==> src/rtl/can_regs_pkg.sv <==
// PeliCAN (SJA1000 extended mode) register map, command/status bits and
// sequencer state encoding shared by the RX drain master and its bus engine.
package can_regs_pkg;

  // Register addresses on the controller's 8-bit register port
  localparam logic [7:0] ADR_CMD         = 8'd1;
  localparam logic [7:0] ADR_SR          = 8'd2;
  localparam logic [7:0] ADR_RX_FI       = 8'd16;
  localparam logic [7:0] ADR_RX_ID       = 8'd17;
  localparam logic [7:0] ADR_RX_DATA_EXT = 8'd21;
  localparam logic [7:0] ADR_RX_DATA_STD = 8'd19;

  // Release-receive-buffer command and receive-buffer-status bit position
  localparam logic [7:0] CMD_RRB = 8'h04;
  localparam int         SR_RBS  = 0;

  // Sequencer state encoding
  localparam logic [2:0] ST_IDLE    = 3'd0;
  localparam logic [2:0] ST_POLL    = 3'd1;
  localparam logic [2:0] ST_WAIT    = 3'd2;
  localparam logic [2:0] ST_FI      = 3'd3;
  localparam logic [2:0] ST_ID      = 3'd4;
  localparam logic [2:0] ST_DATA    = 3'd5;
  localparam logic [2:0] ST_REL     = 3'd6;
  localparam logic [2:0] ST_PRESENT = 3'd7;

  typedef enum logic [2:0] {
    S_IDLE    = ST_IDLE,
    S_POLL    = ST_POLL,
    S_WAIT    = ST_WAIT,
    S_FI      = ST_FI,
    S_ID      = ST_ID,
    S_DATA    = ST_DATA,
    S_REL     = ST_REL,
    S_PRESENT = ST_PRESENT
  } state_e;

  // Number of data bytes actually carried: none for remote frames, and DLC
  // values above 8 still mean 8 bytes on the wire.
  function automatic logic [3:0] payload_len(input logic rtr, input logic [3:0] dlc);
    if (rtr) begin
      payload_len = 4'd0;
    end else if (dlc > 4'd8) begin
      payload_len = 4'd8;
    end else begin
      payload_len = dlc;
    end
  endfunction

endpackage

==> src/rtl/wb_byte_master.sv <==
// Single-byte Wishbone classic master with an ack timeout.
// Ports:
//   req/we/adr/wdat  - access request from the sequencer (held until done/tmo)
//   rdata            - read data captured on the ack edge
//   done             - one-clock pulse after a completed access
//   tmo              - one-clock pulse after an access aborted for lack of ack
//   wbm_*            - Wishbone master port (cyc/stb/adr/dat/we registered)
// done/tmo are used as a one-clock lockout so the still-asserted request of
// the sequencer cannot start a second access; this gives the idle gap.
module wb_byte_master #(
  parameter int ACK_TIMEOUT = 64
) (
  input  logic       clk,
  input  logic       rst_n,
  input  logic       req,
  input  logic       we,
  input  logic [7:0] adr,
  input  logic [7:0] wdat,
  output logic [7:0] rdata,
  output logic       done,
  output logic       tmo,
  output logic [7:0] wbm_adr_o,
  output logic [7:0] wbm_dat_o,
  input  logic [7:0] wbm_dat_i,
  output logic       wbm_we_o,
  output logic       wbm_cyc_o,
  output logic       wbm_stb_o,
  input  logic       wbm_ack_i
);

  localparam int            CW       = $clog2(ACK_TIMEOUT + 1);
  localparam logic [CW-1:0] TMO_LAST = CW'(ACK_TIMEOUT - 1);

  logic          active_r;
  logic [CW-1:0] cnt_r;
  logic [7:0]    adr_r;
  logic [7:0]    dat_r;
  logic          we_r;
  logic [7:0]    rdata_r;
  logic          done_r;
  logic          tmo_r;

  // Bus cycle control, ack-timeout counter and read-data capture
  always_ff @(posedge clk or negedge rst_n) begin
    if (!rst_n) begin
      active_r <= 1'b0;
      cnt_r    <= {CW{1'b0}};
      adr_r    <= 8'd0;
      dat_r    <= 8'd0;
      we_r     <= 1'b0;
      rdata_r  <= 8'd0;
      done_r   <= 1'b0;
      tmo_r    <= 1'b0;
    end else begin
      done_r <= 1'b0;
      tmo_r  <= 1'b0;
      if (active_r) begin
        if (wbm_ack_i) begin
          active_r <= 1'b0;
          rdata_r  <= wbm_dat_i;
          done_r   <= 1'b1;
        end else if (cnt_r == TMO_LAST) begin
          active_r <= 1'b0;
          tmo_r    <= 1'b1;
        end else begin
          cnt_r <= cnt_r + {{(CW-1){1'b0}}, 1'b1};
        end
      end else if (req && !done_r && !tmo_r) begin
        active_r <= 1'b1;
        cnt_r    <= {CW{1'b0}};
        adr_r    <= adr;
        dat_r    <= wdat;
        we_r     <= we;
      end
    end
  end

  assign wbm_cyc_o = active_r;
  assign wbm_stb_o = active_r;
  assign wbm_adr_o = adr_r;
  assign wbm_dat_o = dat_r;
  assign wbm_we_o  = we_r;
  assign rdata     = rdata_r;
  assign done      = done_r;
  assign tmo       = tmo_r;

endmodule

==> src/rtl/can_rx_drain_master.sv <==
// Autonomous reader of the PeliCAN receive buffer: polls status, reads frame
// info, identifier and data, releases the buffer and then presents the frame
// on a valid/ready stream.
// Ports:
//   enable          - gates the start of a new poll only
//   wbm_*           - 8-bit Wishbone classic master to the controller
//   frm_valid/ready - frame stream handshake; frm_* held while valid && !ready
//   frm_ide/rtr/dlc/id/data - decoded frame (data byte 0 in [63:56])
//   bus_err         - one-clock pulse when an access times out
//   busy            - high outside IDLE and WAIT
module can_rx_drain_master
  import can_regs_pkg::*;
#(
  parameter int POLL_INTERVAL = 16,
  parameter int ACK_TIMEOUT   = 64
) (
  input  logic        clk,
  input  logic        rst_n,
  input  logic        enable,
  output logic [7:0]  wbm_adr_o,
  output logic [7:0]  wbm_dat_o,
  input  logic [7:0]  wbm_dat_i,
  output logic        wbm_we_o,
  output logic        wbm_cyc_o,
  output logic        wbm_stb_o,
  input  logic        wbm_ack_i,
  output logic        frm_valid,
  input  logic        frm_ready,
  output logic        frm_ide,
  output logic        frm_rtr,
  output logic [3:0]  frm_dlc,
  output logic [28:0] frm_id,
  output logic [63:0] frm_data,
  output logic        bus_err,
  output logic        busy
);

  localparam int           WW        = $clog2(POLL_INTERVAL + 1);
  localparam logic [WW-1:0] WAIT_LAST = WW'(POLL_INTERVAL - 1);

  state_e        state_r;
  state_e        next_state_s;
  logic          req_s;
  logic          we_s;
  logic [7:0]    adr_s;
  logic [7:0]    wdat_s;
  logic [7:0]    rdata_s;
  logic          done_s;
  logic          tmo_s;
  logic [3:0]    id_last_s;
  logic [7:0]    data_base_s;

  logic [3:0]    idx_r;
  logic [WW-1:0] wait_cnt_r;
  logic [3:0]    nbytes_r;
  logic          ide_r;
  logic          rtr_r;
  logic [3:0]    dlc_r;
  logic [28:0]   id_r;
  logic [63:0]   data_r;
  logic          valid_r;
  logic          busy_r;

  wb_byte_master #(.ACK_TIMEOUT(ACK_TIMEOUT)) u_bus (
    .clk       (clk),
    .rst_n     (rst_n),
    .req       (req_s),
    .we        (we_s),
    .adr       (adr_s),
    .wdat      (wdat_s),
    .rdata     (rdata_s),
    .done      (done_s),
    .tmo       (tmo_s),
    .wbm_adr_o (wbm_adr_o),
    .wbm_dat_o (wbm_dat_o),
    .wbm_dat_i (wbm_dat_i),
    .wbm_we_o  (wbm_we_o),
    .wbm_cyc_o (wbm_cyc_o),
    .wbm_stb_o (wbm_stb_o),
    .wbm_ack_i (wbm_ack_i)
  );

  assign id_last_s   = ide_r ? 4'd3 : 4'd1;
  assign data_base_s = ide_r ? ADR_RX_DATA_EXT : ADR_RX_DATA_STD;

  // Sequencer state register
  always_ff @(posedge clk or negedge rst_n) begin
    if (!rst_n) begin
      state_r <= S_IDLE;
    end else begin
      state_r <= next_state_s;
    end
  end

  // Next-state decode and bus request generation
  always_comb begin
    next_state_s = state_r;
    req_s        = 1'b0;
    we_s         = 1'b0;
    adr_s        = 8'd0;
    wdat_s       = 8'd0;
    case (state_r)
      S_IDLE: begin
        if (enable) next_state_s = S_POLL;
        else        next_state_s = S_IDLE;
      end
      S_POLL: begin
        req_s = 1'b1;
        adr_s = ADR_SR;
        if (tmo_s)       next_state_s = S_WAIT;
        else if (done_s) next_state_s = rdata_s[SR_RBS] ? S_FI : S_WAIT;
        else             next_state_s = S_POLL;
      end
      S_WAIT: begin
        if (wait_cnt_r == WAIT_LAST) next_state_s = S_IDLE;
        else                         next_state_s = S_WAIT;
      end
      S_FI: begin
        req_s = 1'b1;
        adr_s = ADR_RX_FI;
        if (tmo_s)       next_state_s = S_WAIT;
        else if (done_s) next_state_s = S_ID;
        else             next_state_s = S_FI;
      end
      S_ID: begin
        req_s = 1'b1;
        adr_s = ADR_RX_ID + {4'd0, idx_r};
        if (tmo_s)                              next_state_s = S_WAIT;
        else if (done_s && idx_r == id_last_s)  next_state_s = (nbytes_r == 4'd0) ? S_REL : S_DATA;
        else                                    next_state_s = S_ID;
      end
      S_DATA: begin
        req_s = 1'b1;
        adr_s = data_base_s + {4'd0, idx_r};
        if (tmo_s)                                    next_state_s = S_WAIT;
        else if (done_s && idx_r == nbytes_r - 4'd1)  next_state_s = S_REL;
        else                                          next_state_s = S_DATA;
      end
      S_REL: begin
        req_s  = 1'b1;
        we_s   = 1'b1;
        adr_s  = ADR_CMD;
        wdat_s = CMD_RRB;
        if (tmo_s)       next_state_s = S_WAIT;
        else if (done_s) next_state_s = S_PRESENT;
        else             next_state_s = S_REL;
      end
      S_PRESENT: begin
        if (valid_r && frm_ready) next_state_s = S_IDLE;
        else                      next_state_s = S_PRESENT;
      end
      default: next_state_s = S_IDLE;
    endcase
  end

  // Frame assembly, byte/wait counters and registered stream/status outputs
  always_ff @(posedge clk or negedge rst_n) begin
    if (!rst_n) begin
      idx_r      <= 4'd0;
      wait_cnt_r <= {WW{1'b0}};
      nbytes_r   <= 4'd0;
      ide_r      <= 1'b0;
      rtr_r      <= 1'b0;
      dlc_r      <= 4'd0;
      id_r       <= 29'd0;
      data_r     <= 64'd0;
      valid_r    <= 1'b0;
      busy_r     <= 1'b0;
    end else begin
      // byte index restarts on every state change, advances per completed access
      if (state_r != next_state_s) idx_r <= 4'd0;
      else if (done_s)             idx_r <= idx_r + 4'd1;

      if (state_r == S_WAIT) wait_cnt_r <= wait_cnt_r + {{(WW-1){1'b0}}, 1'b1};
      else                   wait_cnt_r <= {WW{1'b0}};

      // a new frame starts from a clean slate so unused bytes/ID bits read 0
      if (state_r == S_POLL && next_state_s == S_FI) begin
        ide_r    <= 1'b0;
        rtr_r    <= 1'b0;
        dlc_r    <= 4'd0;
        nbytes_r <= 4'd0;
        id_r     <= 29'd0;
        data_r   <= 64'd0;
      end

      if (state_r == S_FI && done_s) begin
        ide_r    <= rdata_s[7];
        rtr_r    <= rdata_s[6];
        dlc_r    <= rdata_s[3:0];
        nbytes_r <= payload_len(rdata_s[6], rdata_s[3:0]);
      end

      if (state_r == S_ID && done_s) begin
        if (ide_r) begin
          case (idx_r[1:0])
            2'd0:    id_r[28:21] <= rdata_s;
            2'd1:    id_r[20:13] <= rdata_s;
            2'd2:    id_r[12:5]  <= rdata_s;
            default: id_r[4:0]   <= rdata_s[7:3];
          endcase
        end else begin
          case (idx_r[1:0])
            2'd0:    id_r[10:3] <= rdata_s;
            default: id_r[2:0]  <= rdata_s[7:5];
          endcase
        end
      end

      if (state_r == S_DATA && done_s) begin
        data_r[6'd63 - {idx_r[2:0], 3'b000} -: 8] <= rdata_s;
      end

      valid_r <= (next_state_s == S_PRESENT);
      busy_r  <= (next_state_s != S_IDLE) && (next_state_s != S_WAIT);
    end
  end

  assign frm_valid = valid_r;
  assign frm_ide   = ide_r;
  assign frm_rtr   = rtr_r;
  assign frm_dlc   = dlc_r;
  assign frm_id    = id_r;
  assign frm_data  = data_r;
  assign bus_err   = tmo_s;
  assign busy      = busy_r;

endmodule

==> config.mk <==
export PLATFORM = asap7
export DESIGN_NAME = can_rx_drain_master
export DESIGN_NICKNAME = d
export VERILOG_FILES = /design/src/rtl/can_regs_pkg.sv /design/src/rtl/wb_byte_master.sv /design/src/rtl/can_rx_drain_master.sv
export SDC_FILE = /design/constraint.sdc
export NUM_CORES = 1
export LEC_CHECK = 0
export ABC_CLOCK_PERIOD_IN_PS = 240
export BUFFER_PORTS_ARGS = -buffer_cell BUFx2_ASAP7_75t_R
export CORE_AREA = 1 1 15.6 15.8
export CORNER = BC
export DETAILED_ROUTE_END_ITERATION = 12
export DIE_AREA = 0 0 16.6 16.8
export PLACE_DENSITY = 0.85
export SKIP_CTS_REPAIR_TIMING = 1
export SLEW_MARGIN = 20
export SYNTH_ARGS = -nofsm -noshare
export SYNTH_HDL_FRONTEND = slang
export SYNTH_SLANG_ARGS = --single-unit
==> constraint.sdc <==
# times in ps, capacitances in fF
create_clock -name clk -period 240 [get_ports clk]
set_input_delay 24 -clock clk [delete_from_list [all_inputs] [get_ports clk]]
set_output_delay 24 -clock clk [all_outputs]
set_load 0.5 [all_outputs]
Word-level counts from Yosys, hierarchy flattened. Cells that the tools add are included.

Input port bits: 13. Register bits after elaboration: 152. Output and inout bits: 121. Logic and storage cells: 133.

Bitwise gates (word level): 1. Equal/unequal tests: 19. Add/sub/neg operators: 8. Reduce and logical (&&, ||, !) cells: 24. Mux-type cells: 59. $lt $le $gt $ge: 1. Shift-type cells: 2.

Operators with widths (count): 2-to-1 mux 64 bit (2); variable shift 8 x 8 -> 71 bit (first input constant) (1); indexed part select 8 x 8 -> 71 bit (1); bitwise mux 64 bit (1); 2-to-1 mux 29 bit (2); 2-to-1 mux 8 bit (4); one-hot mux 6 bit (5 select lines) (1); 2-to-1 mux 4 bit (7); 2-to-1 mux 7 bit (4); 2-to-1 mux 3 bit (9); one-hot mux 3 bit (8 select lines) (1); 2-to-1 mux 18 bit (1); 2-to-1 mux 1 bit (17); == test 3 bit (second input constant) (5); 2-to-1 mux 2 bit (7); 2-to-1 mux 11 bit (1); logical AND 1 bit (10); 2-to-1 mux 5 bit (2); == test 3 x 2 -> 1 bit (second input constant) (3); negation 6 -> 8 bit (1); adder 7 x 1 -> 7 bit (second input constant) (1); == test 7 x 6 -> 1 bit (second input constant) (1); adder 5 x 4 -> 6 bit (1); adder 5 x 4 -> 6 bit (first input constant) (1); 25 further kinds (30).

Logic depth before layout (Yosys ltp). Gate-level depths: netlist of run 1.

Depth after elaboration: 12. Mapped depth: 10. Gate-level depth less buffers: 9.

Hierarchy. A second synthesis of run 1 with hierarchy kept.

Cells, all modules: 824. Area, all modules: 116.625 um2.

By module, submodules not included: can_rx_drain_master (cells each 659, area each 93.035 um2, instances 1, seq. area each 44.352 um2); wb_byte_master (cells each 165, area each 23.590 um2, instances 1, seq. area each 13.268 um2).

Least setup slack after synthesis of run 1. Ideal clock, no wire load.

Path kind: register to register. Start: register state_r[1]. End: register data_r[22], in the netlist frm_data[22]. Clock period less this slack: 259.7 ps. Path slack: -19.7 ps. Library setup time: 15.4 ps. Buffers on the path: 3. Arrival time: 244.3 ps. Stages on the path, launching flop included: 10. Required time: 224.6 ps. Cells stage by stage: DFFASRHQNx1 -> BUFx2 -> INVx1 -> OA211x2 -> OR4x2 -> OA21x2 -> BUFx6f -> BUFx6f -> OR3x1 -> OAI21x1.

Longest elaborated chain between the ends: 7. Elaborated cells between the ends (all ways): 15. Classes of those cells: eq/ne: 8; mux: 4; reduce/logical: 3.

RTL lines: from (decl) (line can_rx_drain_master.sv:41) `state_e state_r;`; from (signal assigned) (line can_rx_drain_master.sv:91) `state_r <= next_state_s;`; == test 3 bit, or another cell as far along (line can_rx_drain_master.sv:102) `case (state_r)`; one-hot mux 3 bit (8 select lines) (line can_rx_drain_master.sv:102); == test 3 x 2 -> 1 bit (line can_rx_drain_master.sv:178) `if (state_r == S_POLL && next_state_s == S_FI) begin`; logical AND 1 bit (line can_rx_drain_master.sv:178); 2-to-1 mux 64 bit (line can_rx_drain_master.sv:178); bitwise mux 64 bit (line can_rx_drain_master.sv:211) `data_r[6'd63 - {idx_r[2:0], 3'b000} -: 8] <= rdata_s;`; 2-to-1 mux 64 bit * (line can_rx_drain_master.sv:210) `if (state_r == S_DATA && done_s) begin`; to (signal, indexed assignment) (line can_rx_drain_master.sv:211); to (decl) (line can_rx_drain_master.sv:60) `logic [63:0] data_r;`.

Every way passes the cells marked *; elsewhere a longest branch is shown, timed or not. A chain may end at the register's enable or synchronous reset.

Worst setup path in the final report of run 1.
Start: register state_r[1]. End: register data_r[56], in the netlist frm_data[56].

The elaborated chain is that of the path after synthesis.

==> flow_metrics.py, run 1 <==
metrics = {
    "grt": {
        "grt.m2_usage": 0.243,
        "grt_pass1_vias": 7301,
        "grt_max_degree": 46,
        "busiest_layer": "M2",
        "grt-ovfl-total": 0,
        "gr-usage-m4": 0.0307,
        "grt_pass1_wl_um": 3740,
        "use_m3": 0.212,
        "global_route.usage.total": 0.104,
    },
    "power": {
        "p_seq_frac": 0.310,
        "p_leak_nw": 68.3,
        "p_int_mw": 2.95,
        "p_sw_mw": 1.85,
        "switching_share": 0.386,
        "powerDensity_mw_per_mm2": 34900,
        "comb_power_share": 0.485,
        "ir_drop_mv": 9.73,
        "p_clk_frac": 0.205,
    },
    "critical_path": {
        "cp_data_required_time_ps": 285,
        "crit-reg2reg-capture": "frm_data[56]",
        "crit_fanout": 18,
        "r2r_slack_ps": -14,
        "critPathKind": "reg2reg",
        "end_kind": "flip-flop",
        "worstSetupStartpointType": "flip-flop",
        "reg2reg_from": "state_r[1]",
        "rr_worst_depth": 8,
        "arrival_ps": 300,
    },
    "sta": {
        "fin_skew_ps": 9.75,
        "finalMaxSlewViolations": 0,
        "timing.final.ws_setup_ps": -14.2,
        "post-route-period-util": 1.06,
        "worstMarginPinSlew_ps": 150,
        "setup_viol": 82,
        "max_slew_margin": 0.530,
        "rsz0062_at_grt": "true",
        "holdWs_ps": 1.89,
        "period_needed_ps": 254,
        "fmax_mhz": 3930,
        "hold_viol": 0,
    },
    "status": {
        "violations": "setup timing",
        "outcome": "finished with violations",
    },
    "synth": {
        "synth.distinct_cells": 36,
        "yosysSeqAreaShare": 0.493,
        "synth_warnings": 1,
        "syn_inst": 770,
        "ys_ff_latch": 142,
        "syn_area_um2": 109,
        "avgSynthCellArea_um2": 0.142,
    },
    "floorplan": {
        "start_util": 0.515,
        "die_w_um": 16.6,
        "io_pins": 134,
        "core-area_um2": 212,
        "num_rows": 54,
        "die-area_um2": 279,
        "die_h_um": 16.8,
    },
    "clocking": {
        "clk_latency_ps": 67,
        "tritoncts": "built",
        "root_buffer": "BUFx4",
        "cts_inserted_buffers": 17,
        "cts.sinks": 142,
        "htree_levels": 4,
        "cts_max_path_buffers": 2,
        "path_clk_slew_ps": 13,
    },
    "finish": {
        "drive_gt1_frac": 0.301,
        "final_cell_mix": "BUFx2 (154), DFFASRHQNx1 (142), TIEHIx1 (142)",
        "final_common_cell": "BUFx2",
        "area_delta_synth_final_pct": 26.1,
        "fin_cells": 1216,
        "insertedDiodeCount": 0,
        "nets": 1110,
    },
    "drt": {
        "drc": 0,
        "vias": 8274,
        "ant_nets": 0,
        "drt_iter0_drc": 183,
        "routed_via_density": 6.80,
        "post_drt_wl_per_cell_um": 2.00,
        "wirelength_um": 2430,
        "dr.pass1.iters": 5,
    },
    "min_path": {
        "hold_depth": 5,
        "min_from": "wbm_ack_i",
        "hold_end": "u_bus.tmo",
        "holdCritPathClass": "in2reg",
    },
    "placed_design": {
        "globalplace.congestion": 0.579,
        "dpl.cell_count": 1149,
        "hpwlAfterDp_um": 1770,
        "port_buffers": 124,
    },
    "job": {
        "drv_cap": 0,
    },
}
==> area by class of cell <==
cell class              instances  area, um2
clock inverters                 8      0.977
fillers                      1040       74.2
multi-input cells             424       44.1
inverters                     137       6.01
tie cells                     151       6.60
clock buffers                  24       4.94
well taps                     108       3.15
repair buffers                222       17.9
flip-flops and latches        142       53.8
==> metal layers <==
layer  vias up  wire length (um)
M7           -                 0
M3         683              1250
M4          78               309
M1        2997                 -
M2        4516               814
M6           0                 0
M5           0                63
==> through the flow <==
step | TNS (ps) | utilization | area, um2 | power, mW | setup slack, ps
3_5_place_dp | -19.8 | 0.606 | 128 | 3.75 | -2.03
5_1_grt | -988 | 0.649 | 138 | 4.96 | -15.0
6_report | -762 | 0.649 | 138 | 4.80 | -14.2
3_3_place_gp | 0 | 0.606 | 128 | 3.72 | 1.53
2_1_floorplan | -978 | - | 116 | 3.15 | -13.3
4_1_cts | -321 | 0.634 | 134 | 4.73 | -6.84
==> critical path: stages (launching register included) <==
cell         delay (ps)
DFFASRHQNx1          57
XNOR2x2              27
OAI22x1               8
AND2x2               17
OR4x2                34
OA21x2               29
BUFx6f               21
OR3x1                26
OAI21x1               7
==> state kept, by name, indices dropped and copies added (netlist names), 3 cells and up <==
signal	cells
frm_data	64
frm_dlc	4
frm_id	29
idx_r	4
nbytes_r	4
state_r	3
u_bus.cnt_r	7
u_bus.rdata	8
u_bus.wbm_adr_o	6
wait_cnt_r	5
==> power groups by stage <==
stage	sequential, mW	combinational (mW)	clock (mW)
6_report	1.49	2.33	0.985
5_1_grt	1.51	2.44	1.02
4_1_cts	1.48	2.26	0.986
3_5_place_dp	1.50	2.25	0
3_3_place_gp	1.50	2.23	0
2_1_floorplan	1.42	1.73	0
==> synth_stat cells (all sizes together) <==
library cell,number,area (um2)
AND2,16,1.40
AND3,19,1.66
AND4,6,0.627
AND5,1,0.117
AO21,29,2.54
AO22,1,0.131
AO221,1,0.146
AO222,1,0.175
AO32,13,1.52
AOI21,3,0.350
AOI221,1,0.204
BUF,66,5.50
DFFASRHQN,142,53.8
FA,2,0.408
INV,137,6.01
NAND2,28,2.45
NOR2,28,2.45
NOR3,5,0.802
OA21,12,1.22
OA211,5,0.583
OA22,5,0.729
OAI21,98,11.4
OAI22,10,1.46
OR2,16,1.40
OR3,105,9.19
OR4,4,0.423
TIEHI,1,0.0437
TIELO,1,0.0437
XNOR2,8,1.30
XOR2,6,0.962
==> worst max-delay path by stage <==
stage                  startpoint            to  slack [ps]
finish                 state_r[1]  frm_data[56]         -14
global route           state_r[1]      idx_r[2]         -15
floorplan           wait_cnt_r[0]     frm_id[9]         -13
global placement    wait_cnt_r[2]  frm_data[24]           2
detailed placement     state_r[1]  frm_data[25]          -2
CTS                    state_r[1]  frm_data[20]          -7
==> cells by family (layout without fill, tap and decap cells) <==
| kind of cell | Yosys count | after routing | synth area share |
|---|---|---|---|
| other cells | 2 | 151 | 0.000802 |
| buf+inv | 203 | 391 | 0.105 |
| flops | 142 | 142 | 0.493 |
| xor+xnor | 14 | 14 | 0.0207 |
| compound gates | 179 | 180 | 0.188 |
| simple gates | 228 | 228 | 0.188 |
| fa+ha+maj | 2 | 2 | 0.00374 |
No activity file was read; power rests on OpenSTA's default activity.
==> run 2: changes to the inputs <==
--- a/config.mk
+++ b/config.mk
@@ -12,6 +12,7 @@
 export DETAILED_ROUTE_END_ITERATION = 12
 export DIE_AREA = 0 0 16.6 16.8
 export PLACE_DENSITY = 0.85
+export SETUP_SLACK_MARGIN = 50.0
 export SKIP_CTS_REPAIR_TIMING = 1
 export SLEW_MARGIN = 20
 export SYNTH_ARGS = -nofsm -noshare
==> run 2 against run 1 <==
Net effect:
- the run still ends with setup timing unresolved
- non-clock buffer count is 15 higher
- critical path depth stayed put
- register-to-register slack worse by 6 ps
- sequential share of layout area is 0.54 points lower
- cell area is 1.4% higher
- worst setup slack worse by 5.6 ps
- combinational power is 4% higher
- hold slack better by 4.3 ps
- maximum frequency is 2.1% lower
- die area stayed put
- sequential power hardly changed
- critical endpoint is now frm_data[40]
- largest power group unchanged
==> flow_metrics.py, run 2 (same netlist as run 1, synthesis figures left out) <==
metrics = {
    "grt": {
        "grt_pass1_vias": 7236,
        "grt_pass1_wl_um": 3760,
        "global_route.usage.total": 0.105,
        "grt-ovfl-total": 0,
        "grt_max_degree": 46,
    },
    "power": {
        "p_sw_mw": 1.90,
        "p_seq_frac": 0.309,
        "p_leak_nw": 71.0,
        "ir_drop_mv": 10.2,
        "p_int_mw": 2.98,
        "switching_share": 0.389,
        "p_clk_frac": 0.191,
        "comb_power_share": 0.500,
        "powerDensity_mw_per_mm2": 34900,
    },
    "floorplan": {
        "die_w_um": 16.6,
        "core-area_um2": 212,
        "num_rows": 54,
        "die_h_um": 16.8,
        "io_pins": 134,
        "start_util": 0.515,
        "die-area_um2": 279,
    },
    "placed_design": {
        "globalplace.congestion": 0.577,
        "placed_area_um2": 129,
        "place_ws_ps": -4.52,
        "port_buffers": 124,
        "hpwlAfterDp_um": 1770,
    },
    "finish": {
        "area_delta_synth_final_pct": 27.8,
        "nets": 1124,
        "largest_reg_flops": 64,
        "drive_gt1_frac": 0.313,
        "postLayoutCellArea_um2": 139,
        "final_common_cell": "BUFx2",
        "insertedDiodeCount": 0,
        "n_fill_cell": 991,
        "final_cell_mix": "BUFx2 (154), DFFASRHQNx1 (142), TIEHIx1 (142)",
    },
    "critical_path": {
        "end_kind": "flip-flop",
        "cp_cell_sequence": "XNOR2x1 -> AND5x1 -> OA21x2 -> OR4x2 -> OA21x2 -> BUFx24 -> OR3x1 -> OAI21x1",
        "crit-reg2reg-capture": "frm_data[40]",
        "reg2reg_from": "idx_r[1]",
        "crit_fanout": 45,
        "critPathKind": "reg2reg",
        "crit_start": "idx_r[1]",
        "cp_data_required_time_ps": 286,
        "worst_path_max_delay_cell": "DFFASRHQNx1",
        "arrival_ps": 305,
        "worstSetupStartpointType": "flip-flop",
        "max_stage_delay_ps": 51,
        "r2r_slack_ps": -20,
        "rr_worst_depth": 8,
        "path_common_cell": "OA21x2",
    },
    "sta": {
        "holdWs_ps": 6.18,
        "finalMaxSlewViolations": 0,
        "rsz0062_at_grt": "true",
        "setup_viol": 105,
        "hold_viol": 0,
        "worstMarginPinSlew_ps": 140,
        "setup_tns_ps": -1397,
        "max_slew_margin": 0.562,
        "post-route-period-util": 1.08,
        "period_needed_ps": 260,
        "timing.final.ws_setup_ps": -19.8,
        "fmax_mhz": 3850,
        "fin_skew_ps": 4.98,
    },
    "drt": {
        "ant_nets": 0,
        "vias": 8438,
        "drc": 0,
        "post_drt_wl_per_cell_um": 2.05,
        "drt_iter0_drc": 197,
        "dr.pass1.iters": 4,
        "routed_via_density": 6.86,
        "wirelength_um": 2520,
    },
    "clocking": {
        "cts_inserted_buffers": 17,
        "root_buffer": "BUFx4",
        "cts.sinks": 142,
        "cts_max_path_buffers": 2,
        "tritoncts": "built",
        "path_clk_slew_ps": 12,
        "clk_latency_ps": 63,
        "htree_levels": 4,
    },
    "status": {
        "outcome": "finished with violations",
        "violations": "setup timing",
    },
    "min_path": {
        "holdCritPathClass": "in2async",
    },
    "job": {
        "drv_cap": 0,
    },
}
-- run 2: changes by cell type in the layout (fill, tap and decap cells not counted), moves of 2 or more --
cell / previous run / this run
BUFx3: 54 / 69
BUFx6f: 12 / 10
INVx1: 136 / 131
AND2x4: 1 / 3
AND2x2: 15 / 13
BUFx12f: 0 / 2
NOR2x1: 25 / 27
AND3x4: 0 / 2
BUFx12: 6 / 4
INVx4: 2 / 6
NOR2x2: 3 / 1
-- run 2: how the worst max path moves through the flow --
stage          slack [ps]            to  cells after the start
6_report              -20  frm_data[40]                      8
3_5_place_dp           -5     frm_id[9]                      8
3_3_place_gp           -3     frm_id[9]                      8
2_1_floorplan         -13     frm_id[9]                      9
4_1_cts               -10  frm_data[40]                      8
5_1_grt               -18   frm_data[3]                      9
-- run 2: power groups by stage --
stage / Combinational [mW] / Sequential [mW] / Clock [mW]
after floorplan: 1.76 / 1.42 / 0
after global placement: 2.24 / 1.51 / 0
after detailed placement: 2.28 / 1.52 / 0
after CTS: 2.28 / 1.50 / 0.935
after global routing: 2.53 / 1.52 / 0.963
final: 2.43 / 1.50 / 0.932
-- run 2: metrics by stage --
step	power, mW	std cells	util
global route	5.02	1230	0.658
floorplan	3.17	919	-
global placement	3.76	1144	0.607
finish	4.87	1230	0.658
detailed placement	3.79	1144	0.607
CTS	4.72	1176	0.634
-- run 2: cell type report --
type / instances / area, um2 / share of cell area
Clock buffer: 23 / 4.55 / 0.0326
Clock inverter: 9 / 1.05 / 0.00753
Inverter: 137 / 6.21 / 0.0445
Multi-Input combinational cell: 423 / 44.2 / 0.317
Sequential cell: 142 / 53.8 / 0.386
Tap cell: 108 / 3.15 / 0.0226
Tie cell: 151 / 6.60 / 0.0474
Timing Repair Buffer: 237 / 19.8 / 0.142
-- run 2: worst max-delay path, delay by kind of cell (launching register included) --
kind	cells	cell delay, ps
compound gates	3	50
buf+inv	1	25
xor+xnor	1	22
simple gates	3	82
flops	1	51
-- run 2: layer usage --
layer | wire (um) | global-route usage | share of wire
M7 | 0 | 0 | 0
M6 | 0 | 0 | 0
M5 | 62 | 0.0249 | 0.025
M4 | 354 | 0.0325 | 0.14
M3 | 1260 | 0.205 | 0.50
M2 | 847 | 0.253 | 0.34
==> run 3: changes to the inputs <==
--- a/config.mk
+++ b/config.mk
@@ -7,14 +7,17 @@
 export LEC_CHECK = 0
 export ABC_CLOCK_PERIOD_IN_PS = 240
 export BUFFER_PORTS_ARGS = -buffer_cell BUFx2_ASAP7_75t_R
-export CORE_AREA = 1 1 15.6 15.8
+export CORE_AREA = 1 1 16 16.2
 export CORNER = BC
 export DETAILED_ROUTE_END_ITERATION = 12
-export DIE_AREA = 0 0 16.6 16.8
+export DIE_AREA = 0 0 17 17.2
+export MAX_ROUTING_LAYER = M5
 export PLACE_DENSITY = 0.85
 export SETUP_SLACK_MARGIN = 50.0
 export SKIP_CTS_REPAIR_TIMING = 1
 export SLEW_MARGIN = 20
 export SYNTH_ARGS = -nofsm -noshare
 export SYNTH_HDL_FRONTEND = slang
+export SYNTH_HIERARCHICAL = 1
+export SYNTH_MINIMUM_KEEP_SIZE = 0
 export SYNTH_SLANG_ARGS = --single-unit
==> run 3 against run 2 <==
Net effect:
- the flow still finishes with violations (setup timing)
- global-route usage up 3.1 points
- sequential cell count is 10 higher
- hold slack worse by 3.3 ps
- largest power group unchanged
- highest routed layer unchanged
==> flow_metrics.py, run 3 <==
metrics = {
    "floorplan": {
        "die_w_um": 17,
        "io_pins": 134,
        "num_rows": 56,
        "die_h_um": 17.2,
        "die-area_um2": 292,
        "core-area_um2": 226,
        "start_util": 0.516,
    },
    "sta": {
        "finalMaxSlewViolations": 0,
        "fin_skew_ps": 8.71,
        "timing.final.ws_setup_ps": -8.18,
        "hold_viol": 0,
        "worstMarginPinSlew_ps": 142,
        "period_needed_ps": 248,
        "rsz0062_at_grt": "true",
        "setup_viol": 93,
        "holdWs_ps": 2.83,
        "fmax_mhz": 4030,
        "max_slew_margin": 0.557,
        "post-route-period-util": 1.03,
    },
    "finish": {
        "nets": 1214,
        "final_cell_mix": "BUFx2 (166), INVx1 (156), DFFASRHQNx1 (152), TIEHIx1 (152), OA21x2 (81)",
        "final_common_cell": "BUFx2",
        "multi_input_area_um2": 46.3,
        "final_core_util": 0.661,
        "largest_reg_flops": 64,
        "regArea_um2": 57.6,
        "n_fill_cell": 1119,
        "postLayoutCellArea_um2": 150,
        "insertedDiodeCount": 0,
        "area_delta_synth_final_pct": 28.2,
        "drive_gt1_frac": 0.374,
    },
    "power": {
        "p_seq_frac": 0.301,
        "p_int_mw": 3.19,
        "switching_share": 0.368,
        "p_clk_frac": 0.185,
        "ir_drop_mv": 9.00,
        "powerDensity_mw_per_mm2": 33700,
        "p_leak_nw": 80.0,
        "p_sw_mw": 1.85,
        "comb_power_share": 0.514,
        "power.total_mw": 5.04,
    },
    "placed_design": {
        "placed_area_um2": 139,
        "port_buffers": 133,
        "globalplace.congestion": 0.659,
        "hpwlAfterDp_um": 1820,
    },
    "synth": {
        "avgSynthCellArea_um2": 0.142,
        "yosysSeqAreaShare": 0.494,
        "ys_ff_latch": 152,
        "yosysTopAreaCellShare": 0.494,
        "synth.distinct_cells": 37,
        "yosysMostFrequentCell": "INVx1",
        "synth_simple_gate_area_frac": 0.127,
        "syn_inst": 824,
        "synth-compound-area-share": 0.245,
        "synth.area.top_cells": "DFFASRHQNx1 (49%), OAI21x1 (7.2%), OA21x2 (7.1%), INVx1 (6.0%), AO21x1 (4.1%)",
        "synth_area_leader_cell": "DFFASRHQNx1",
        "synth_comb_area_leader": "compound AO/OA/AOI/OAI gates",
        "synth_common_cells": "INVx1 (161), DFFASRHQNx1 (152), OA21x2 (81)",
        "synth-adder-area-share": 0.00350,
        "async_flop_share": 1.00,
        "ys.flop_type": "DFFASRHQNx1",
        "syn_area_um2": 117,
        "synth_warnings": 33,
        "yosys.area_share.xor_xnor": 0.0180,
    },
    "min_path": {
        "holdCritPathClass": "in2reg",
        "hold_depth": 4,
        "min_from": "wbm_dat_i[0]",
    },
    "clocking": {
        "root_buffer": "BUFx4",
        "cts_max_path_buffers": 2,
        "clk_latency_ps": 67,
        "tritoncts": "built",
        "cts_inserted_buffers": 17,
        "cts.sinks": 152,
        "path_clk_slew_ps": 14,
        "htree_levels": 4,
    },
    "grt": {
        "grt_pass1_wl_um": 3930,
        "grt-ovfl-total": 0,
        "grt_pass1_vias": 7785,
        "global_route.usage.total": 0.136,
        "grt_max_degree": 77,
    },
    "drt": {
        "wirelength_um": 2600,
        "vias": 9012,
        "post_drt_wl_per_cell_um": 1.96,
        "ant_nets": 0,
        "drc": 0,
        "dr.pass1.iters": 4,
        "routed_via_density": 6.81,
        "drt_iter0_drc": 232,
    },
    "critical_path": {
        "cp_data_required_time_ps": 286,
        "crit_start": "state_r[2]",
        "end_kind": "flip-flop",
        "rr_worst_depth": 9,
        "worstSetupStartpointType": "flip-flop",
        "crit_fanout": 10,
        "critPathKind": "reg2reg",
        "arrival_ps": 294,
        "reg2reg_from": "state_r[2]",
    },
    "status": {
        "violations": "setup timing",
        "outcome": "finished with violations",
    },
    "job": {
        "drv_cap": 0,
    },
}
## run 3: cell types whose count changed after synthesis, sizes merged, moves of 7 or more
| cell | before | now |
|---|---|---|
| DFFASRHQN | 142 | 152 |
| OR2 | 16 | 8 |
| AO21 | 29 | 54 |
| AO32 | 13 | 34 |
| OAI21 | 98 | 72 |
| NOR2 | 28 | 38 |
| NAND2 | 28 | 15 |
| OR3 | 105 | 17 |
| OA21 | 12 | 81 |
| AND2 | 16 | 34 |
| INV | 137 | 163 |
| OR4 | 4 | 11 |
## run 3: power groups by stage
stage                     registers, mW  logic (mW)  clock network, mW
final                              1.52        2.59              0.932
after global routing               1.53        2.70              0.961
after CTS                          1.52        2.38              0.933
after detailed placement           1.54        2.38                  0
after global placement             1.53        2.35                  0
after floorplan                    1.50        1.77                  0
## run 3: cell type report
cell class / instances / share of cell area
tie: 161 / 0.0471
sequential: 152 / 0.385
clock buffer: 24 / 0.0302
multi-input combinational: 441 / 0.309
inverter: 163 / 0.0485
timing repair buffer: 263 / 0.152
clock inverter: 8 / 0.00604
tap: 112 / 0.0218
## run 3: critical path: stages, from the launching register on
cell and delay (ps):
DFFASRHQNx1 42, BUFx6f 19, OA211x2 29, OA21x2 17, OR5x1 34, BUFx3 17, OAI21x1 12, BUFx6f 18
BUFx6f 15, AO32x1 19
## run 3: kinds of logic (layout without fill, tap and decap cells)
family,Yosys count,after routing
AO/OA/AOI/OAI,265,265
buffers and inverters,228,458
AND/OR/NAND/NOR,161,161
flip-flops,152,152
XOR/XNOR,13,13
other,3,161
adder cells (fa/ha/maj),2,2
## run 3: metal layers
metal	vias up	routed length, um	GRT usage
M5	0	65	0.0250
M2	4908	842	0.247
M1	3282	-	-
M4	89	348	0.0307
M7	-	0	-
M3	733	1340	0.211
M6	0	0	-
## run 3: worst paths after layout
| check | end | slack (ps) |
|---|---|---|
| worst max-delay path | frm_id[10] | -8 |
| worst min-delay path | u_bus/rdata[0] | 3 |
| worst max register to register | frm_id[10] | -8 |
| worst min register to register | u_bus/tmo | 41 |
| max in group asynchronous | u_bus/wbm_adr_o[5] | 176 |
| min in group asynchronous | frm_data[20] | 5 |
## run 3: stage by stage
stage	worst slack, ps	TNS (ps)	instances
finish	-8.18	-338	1324
global route	-9.72	-745	1324
CTS	-2.75	-52.3	1270
detailed placement	0.286	0	1238
global placement	4.48	0	1238
floorplan	-12.0	-484	982
